[src/rtl/alux64.sv]
// -----------------------------------------------------------------------------
// alux64 -- 64-bit registered ALU with carry, overflow, negative and zero flags.
//
// Every rising clk edge loads the result of the current operands and opcode
// into the output registers (one-cycle latency, one operation per cycle).
// All eight arithmetic opcodes share a single 65-bit adder; bit 64 of the sum
// is the carry-out, so for subtraction Cout=1 means "no borrow".
//
// Ports
//   clk   in   1  clock, all state updates on the rising edge
//   rst   in   1  synchronous active-high reset
//   A     in  64  operand A
//   B     in  64  operand B
//   Cin   in   1  carry-in (ops 0, 1, 3, 5, 7 only)
//   S     in   4  operation select
//   O     out 64  registered result
//   Cout  out  1  registered carry / shifted-out bit
//   Oflow out  1  registered signed overflow (adder ops only)
//   Ntive out  1  registered O[63]
//   Zero  out  1  registered (O == 0)
// -----------------------------------------------------------------------------
module alux64 (
   input  logic        clk,
   input  logic        rst,
   input  logic [63:0] A,
   input  logic [63:0] B,
   input  logic        Cin,
   input  logic [3:0]  S,
   output logic [63:0] O,
   output logic        Cout,
   output logic        Oflow,
   output logic        Ntive,
   output logic        Zero
);

   typedef enum logic [3:0] {
      OP_A_CIN     = 4'h0,
      OP_B_CIN     = 4'h1,
      OP_ADD       = 4'h2,
      OP_ADD_CIN   = 4'h3,
      OP_SUB_AB    = 4'h4,
      OP_SUB_AB_C  = 4'h5,
      OP_SUB_BA    = 4'h6,
      OP_SUB_BA_C  = 4'h7,
      OP_SLT       = 4'h8,
      OP_AND       = 4'h9,
      OP_OR        = 4'hA,
      OP_XOR       = 4'hB,
      OP_NOT       = 4'hC,
      OP_SHL       = 4'hD,
      OP_SAR       = 4'hE,
      OP_SHR       = 4'hF
   } op_e;

   op_e         op;
   logic [63:0] add_a;
   logic [63:0] add_b;
   logic        add_c;
   logic [64:0] sum;
   logic        add_oflow;

   logic [63:0] o_d,     o_q;
   logic        cout_d,  cout_q;
   logic        oflow_d, oflow_q;
   logic        ntive_d, ntive_q;
   logic        zero_d,  zero_q;

   assign op = op_e'(S);

   // Adder operand steering. Non-adder opcodes leave the defaults in place;
   // their sum is simply not selected below.
   // NOTE: every signal gets a default before the case so no path through
   // this block leaves a variable unassigned, which would infer a latch.
   always_comb begin
      add_a = A;
      add_b = '0;
      add_c = 1'b0;
      unique case (op)
         OP_A_CIN:    begin add_a = A; add_b = '0; add_c = Cin;  end
         OP_B_CIN:    begin add_a = B; add_b = '0; add_c = Cin;  end
         OP_ADD:      begin add_a = A; add_b = B;  add_c = 1'b0; end
         OP_ADD_CIN:  begin add_a = A; add_b = B;  add_c = Cin;  end
         OP_SUB_AB:   begin add_a = A; add_b = ~B; add_c = 1'b1; end
         OP_SUB_AB_C: begin add_a = A; add_b = ~B; add_c = Cin;  end
         OP_SUB_BA:   begin add_a = B; add_b = ~A; add_c = 1'b1; end
         OP_SUB_BA_C: begin add_a = B; add_b = ~A; add_c = Cin;  end
         default:     ;
      endcase
   end

   assign sum = {1'b0, add_a} + {1'b0, add_b} + {64'd0, add_c};

   // Signed overflow: operands agree in sign but the result does not.
   assign add_oflow = (add_a[63] == add_b[63]) && (sum[63] != add_a[63]);

   always_comb begin
      o_d     = sum[63:0];
      cout_d  = sum[64];
      oflow_d = add_oflow;
      unique case (op)
         OP_SLT: begin
            o_d     = {63'd0, ($signed(A) < $signed(B))};
            cout_d  = 1'b0;
            oflow_d = 1'b0;
         end
         OP_AND: begin o_d = A & B; cout_d = 1'b0; oflow_d = 1'b0; end
         OP_OR:  begin o_d = A | B; cout_d = 1'b0; oflow_d = 1'b0; end
         OP_XOR: begin o_d = A ^ B; cout_d = 1'b0; oflow_d = 1'b0; end
         OP_NOT: begin o_d = ~A;    cout_d = 1'b0; oflow_d = 1'b0; end
         OP_SHL: begin o_d = {A[62:0], 1'b0};  cout_d = A[63]; oflow_d = 1'b0; end
         OP_SAR: begin o_d = {A[63], A[63:1]}; cout_d = A[0];  oflow_d = 1'b0; end
         OP_SHR: begin o_d = {1'b0, A[63:1]};  cout_d = A[0];  oflow_d = 1'b0; end
         default: ;  // adder opcodes keep the defaults above
      endcase
      ntive_d = o_d[63];
      zero_d  = (o_d == 64'd0);
   end

   // NOTE: sequential state uses non-blocking assignments so every register
   // samples its pre-edge inputs, independent of statement order.
   always_ff @(posedge clk) begin
      if (rst) begin
         o_q     <= '0;
         cout_q  <= 1'b0;
         oflow_q <= 1'b0;
         ntive_q <= 1'b0;
         zero_q  <= 1'b1;  // reset value O=0 is consistent with Zero=1
      end else begin
         o_q     <= o_d;
         cout_q  <= cout_d;
         oflow_q <= oflow_d;
         ntive_q <= ntive_d;
         zero_q  <= zero_d;
      end
   end

   assign O     = o_q;
   assign Cout  = cout_q;
   assign Oflow = oflow_q;
   assign Ntive = ntive_q;
   assign Zero  = zero_q;

endmodule

[config.mk]
export PLATFORM = ihp-sg13g2
export DESIGN_NAME = alux64
export DESIGN_NICKNAME = d
export VERILOG_FILES = /design/src/rtl/alux64.sv
export SDC_FILE = /design/constraint.sdc
export NUM_CORES = 1
export LEC_CHECK = 0
export ABC_AREA = 1
export ABC_CLOCK_PERIOD_IN_PS = 3000
export BUFFER_PORTS_ARGS = -buffer_cell sg13g2_buf_2
export CAP_MARGIN = 25
export CORE_MARGIN = 17
export CORE_UTILIZATION = 30
export DETAILED_ROUTE_END_ITERATION = 12
export GPL_TIMING_DRIVEN = 0
export MAX_ROUTING_LAYER = Metal4
export PLACE_DENSITY = 0.53
export SLEW_MARGIN = 0
export SYNTH_ARGS = -nofsm -noshare
export SYNTH_HDL_FRONTEND = slang
export SYNTH_SLANG_ARGS = --single-unit
[constraint.sdc]
create_clock -name clk -period 3 [get_ports clk]
set_input_delay 0.3 -clock clk [delete_from_list [all_inputs] [get_ports clk]]
set_output_delay 0.3 -clock clk [all_outputs]
set_load 0.02 [all_outputs]
; Word level (Yosys, flattened, before mapping)
; Cells that the tools add are included.
; W data, S select, Z words.
[totals]
register_bits = 68
latchBits = 0
ramBits = 0
romBits = 0
input_bits = 135
output_inout_bits = 68
elab_cells = 47
mem_count = 0
[op_classes]
n_addsub = 2
multipliers = 0
n_div = 0
magnitude_cmp = 1
eq_ne = 17
n_shift = 0
n_mux = 5
bitwise = 5
reduce_logical = 12
[ops]
columns = op, count
row1 = $pmux W64 S8, 1
row2 = $pmux W64 S3, 1
row3 = $not A64 Y64, 2
row4 = $add A64 B64 Y65, 1
row5 = $add A65 B1 Y65, 1
row6 = $and A64 B64 Y64, 1
row7 = $logic_not A64 Y1, 1
row8 = $lt A64 B64 Y1, 1
row9 = $mux W64, 1
row10 = $or A64 B64 Y64, 1
row11 = $xor A64 B64 Y64, 1
row12 = $eq A4 B4 Y1 const B, 8
row13 = $eq A4 B3 Y1 const B, 4
row14 = $reduce_or A2 Y1, 5
row15 = $reduce_or A5 Y1, 2
row16 = $reduce_or A9 Y1, 1
row17 = $eq A4 B2 Y1 const B, 2
row18 = $eq A4 B1 Y1 const B, 1
row19 = $logic_not A4 Y1, 1
row20 = $pmux W1 S3, 1
row21 = $reduce_or A3 Y1, 1
row22 = $pmux W1 S2, 1
row23 = $eq A1 B1 Y1, 1
row24 = $logic_and A1 B1 Y1, 1
row25 = $ne A1 B1 Y1, 1

; Longest topological paths before layout
[logic_depth]
word_depth = 7
depth_mapped = 56
ltp_nobuf = 53

; Worst setup path before layout
; Ideal clock, no wire load.
[synth_path]
path_kind = in2reg
from = input port S[3]
to = register zero_q, in the netlist Zero
setup_ns = 0.119
t_arrival_ns = 3.155
required_ns = 2.881
path_slack_ns = -0.274
stages = 51
n_path_buf = 4
path_cell_list = buf_8 > inv_2 > nand3_1 > buf_4 > nand2_2 > buf_8 > nand2_2 > nand2_2 > xnor2_1 > nor2b_2 > nor2b_2 > nand2_2 > nand3_1 > nand2_2 > nand2_2 > nand2_2 > nand3_1 > buf_4 > (+15 left out) > nand2_2 > nand2_2 > nand3_1 > nand2_2 > nand3_1 > nand2_2 > nand2_1 > nand2_2 > nand2_2 > nand2_2 > nand2b_1 > nand3_1 > nand2_1 > nor3_1 > nand3_1 > nor2_1 > nand2_2 > nand2_2
[synth_via]
elab_chain_len = 7
word_cells_on_any_way = 29
cone_classes = add/sub (2) / eq/ne (15) / mux (4) / reduce/logical (8)
[synth_lines]
columns = element, line_no
row1 = from (decl), 28  ; input logic [3:0] S,
row2 = "$eq A4 B2 Y1, or another cell as far along", 78  ; unique case (op)
row3 = $reduce_or A2 Y1 (no source line) / $reduce_or A3 Y1 (equally long branches), --
row4 = $pmux W64 S3 / $mux W64 (equally long branches), 78
row5 = $add A64 B64 Y65, 91  ; assign sum = {1'b0, add_a} + {1'b0, add_b} + {64'd0, add_c};
row6 = $add A65 B1 Y65, 91
row7 = $pmux W64 S8 (*), 100  ; unique case (op)
row8 = $logic_not A64 Y1 (*), 116  ; zero_d = (o_d == 64'd0);
row9 = to (signal assigned), 133  ; zero_q <= zero_d;
row10 = to (decl), 66  ; logic zero_d, zero_q;
; Every way passes the cells marked *; elsewhere a longest branch is shown, timed or not.
; A chain may end at the register's enable or synchronous reset.

; Worst setup path in the final report
; Ends and elaborated chain as after synthesis.

==> results.yml <==
clocking:
  cts_tree: "done"
  cts_buffers: 17
  clockBufferDepth: 2
  ctsRootBufferMaster: "buf_16"
  ctsHoldBuffers: 0
  clock_sinks: 67
  htreeDepth: 4
  cts.reportedPaths.clkPinSlew_ns: 0.03
global_route:
  grt_util_metal3: 0.183
  grt.overflow.total: 0
  grt_pass1_vias: 17000
  grt_max_degree: 17
  metal2_usage: 0.244
  grt_util_all_layers: 0.150
  grt_antenna_before_repair: 0
  grtUsagemetal4: 0.0135
  grt_pass1_wl_mm: 122
  busiest_layer: "Metal2"
logic_synthesis:
  yosys_warnings: 1
  synthFlopType: "dfrbpq_1"
  synth_top_cell_by_area: "nor2_1"
  yosysTopAreaCellShare: 0.142
  syn_area_mm2: 0.0236
  ys_top_cells_by_area: "nor2_1, dfrbpq_1, nand2_1"
  seq_area_frac_synth: 0.139
  synthMostInstantiatedCell: "nor2_1"
  synthCells: 2484
  synth_cell_types: 38
  synth_top_cells_by_count: "nor2_1, nand2_1, inv_1"
  postSynthAreaPerCell_um2: 9.48
  ys_ff_latch: 67
placement:
  portBuffers: 85
  dp_hpwl_mm: 69.0
  gp_congestion: 0.630
drt:
  ant_nets: 0
  drc_errors: 0
  firstDrtPassIters: 5
  wl_per_cell_um: 28.9
  routed_via_density: 6.13
  drt_iter0_markers: 1366
  metal2Wirelength_mm: 38.5
  wirelength_mm: 83.9
  vias: 17800
  routed-wl-metal4_mm: 6.64
  wl_metal3_mm: 38.8
power_and_ir_drop:
  p_leak_nw: 3110
  vdd_drop_max_mv: 15.0
  pwr_density_cell_mw_per_mm2: 148
floorplan:
  fp.dieW_um: 314
  fp-row-count: 73
  tap_cells: 0
  dieArea_mm2: 0.0987
  die_height_um: 314
  core_area_mm2: 0.0772
  start_util: 0.305
  io_pins: 203
cells_and_area:
  layout.nets: 3029
  register_area_mm2: 0.00328
  diodes: 0
  drive_above_1_share: 0.158
  multi_input_comb_area_mm2: 0.0171
  area_delta_synth_final_pct: 23.6
  final_core_util: 0.377
  fillers: 5355
worst_setup_path:
  crit_family: "buffers and inverters"
  critical_path.endpoint_type: "flip-flop"
  startpoint_type: "primary input"
  path_common_cell: "buf_16"
  crit_fanout: 8
  critPathBufInv: 29
  critical_path.slowest_cell: "a221oi_1"
  cp.required_ns: 3.12
  crit_type: "primary input to flip-flop"
  cp.arrival_ns: 4.07
  slowest_delay_ns: 0.17
sta:
  drv_fanout: 1
  max_slew_margin: 0.833
  min_period_ns: 3.96
  setup_slack_ns: -0.955
  final_max_slew_viol_count: 0
  hold_viol_final: 0
  fmax_mhz: 253
  rsz0062_at_grt: "yes"
  setup_viol: 29
  fin_worst_hold_slack_ns: 0.307
  final.period_utilization: 1.32
  worst_pin_slew_ns: 0.419
outcome:
  status: "finished with violations"
  violations: "fanout limit, setup timing"
flow_run:
  cap_viol_max_count: 0
hold_path:
  hold_path.class: "primary input to flip-flop"
## report_power, final
part	internal, mW	total [mW]	switching (mW)
sequential	1.33	1.34	0.0131
clock	0.830	1.21	0.378
combinational	0.672	1.76	1.08
total	2.83	4.31	1.47
## state kept, by name, summed over array words and instances, names as in the netlist
register	count
Cout	1
Oflow	1
O	64
Zero	1
## final timing paths
| path | from | to | slack [ns] | depth (start not counted) |
|---|---|---|---|---|
| max | S[3] | Zero | -0.96 | 51 |
| min | S[3] | O[1] | 0.31 | 4 |
## stage by stage
| step | worst slack, ns | TNS, ns | cell area [um2] | instances | power (mW) |
|---|---|---|---|---|---|
| finish | -0.955 | -13.94 | 29100 | 2905 | 4.31 |
| global route | -1.17 | -19.04 | 29100 | 2905 | 4.58 |
| CTS | -0.946 | -10.33 | 28600 | 2869 | 4.28 |
| detailed placement | -3.82 | -117.97 | 25500 | 2725 | 2.84 |
| global placement | -1.72 | -13.29 | 24900 | 2635 | 2.79 |
| floorplan | -0.254 | -0.650 | 24100 | 2550 | 2.41 |
## final cells by class
| type | count | area share |
|---|---|---|
| Clock inverter | 13 | 0.00243 |
| Inverter | 310 | 0.0614 |
| Tie cell | 67 | 0.0167 |
| Clock buffer | 17 | 0.0265 |
| Multi-Input combinational cell | 1887 | 0.587 |
| Sequential cell | 67 | 0.113 |
| Buffer | 215 | 0.0763 |
| Timing Repair Buffer | 329 | 0.117 |
## tightest hold or removal path: cells and delay by family
| kind | cells | cell delay [ns] |
|---|---|---|
| AND/OR/NAND/NOR | 2 | 0.08 |
| buffers and inverters | 1 | 0.05 |
| AO/OA/AOI/OAI | 1 | 0.08 |
## cells in the final DEF, fill, tap and decap left out, drive strengths merged, types with 46 or more instances in the layout
cell type	Yosys	final
tiehi	1	67
a21oi	208	208
inv	310	323
a221oi	84	84
nor3	46	46
buf	219	561
nor2	465	465
nand3	132	132
o21ai	187	187
nand2	495	495
dfrbpq	67	67
a22oi	58	58
## cell families (layout without fill, tap and decap cells)
group | Yosys count | count (layout) | share of synthesized area
simple gates | 1321 | 1321 | 0.457
compound gates | 541 | 541 | 0.233
buf+inv | 529 | 884 | 0.155
flops | 67 | 67 | 0.139
xor+xnor | 25 | 25 | 0.0154
other cells | 1 | 67 | 0.000308
## per-layer routing
layer | vias to the layer above | share of wire
Metal1 | 8871 | -
Metal2 | 8124 | 0.46
Metal3 | 807 | 0.46
Metal4 | 0 | 0.079
Metal5 | - | 0
## timing repair
| item | 4_1_cts | 5_1_grt |
|---|---|---|
| pin swaps | 66 | 42 |
| setup buffers | 118 | 38 |
| endpoints found under the setup margin | 53 | 37 |
| resized for setup | 237 | 50 |
| hold endpoints to repair | 0 | 0 |
No activity file was read; power rests on OpenSTA's default activity.
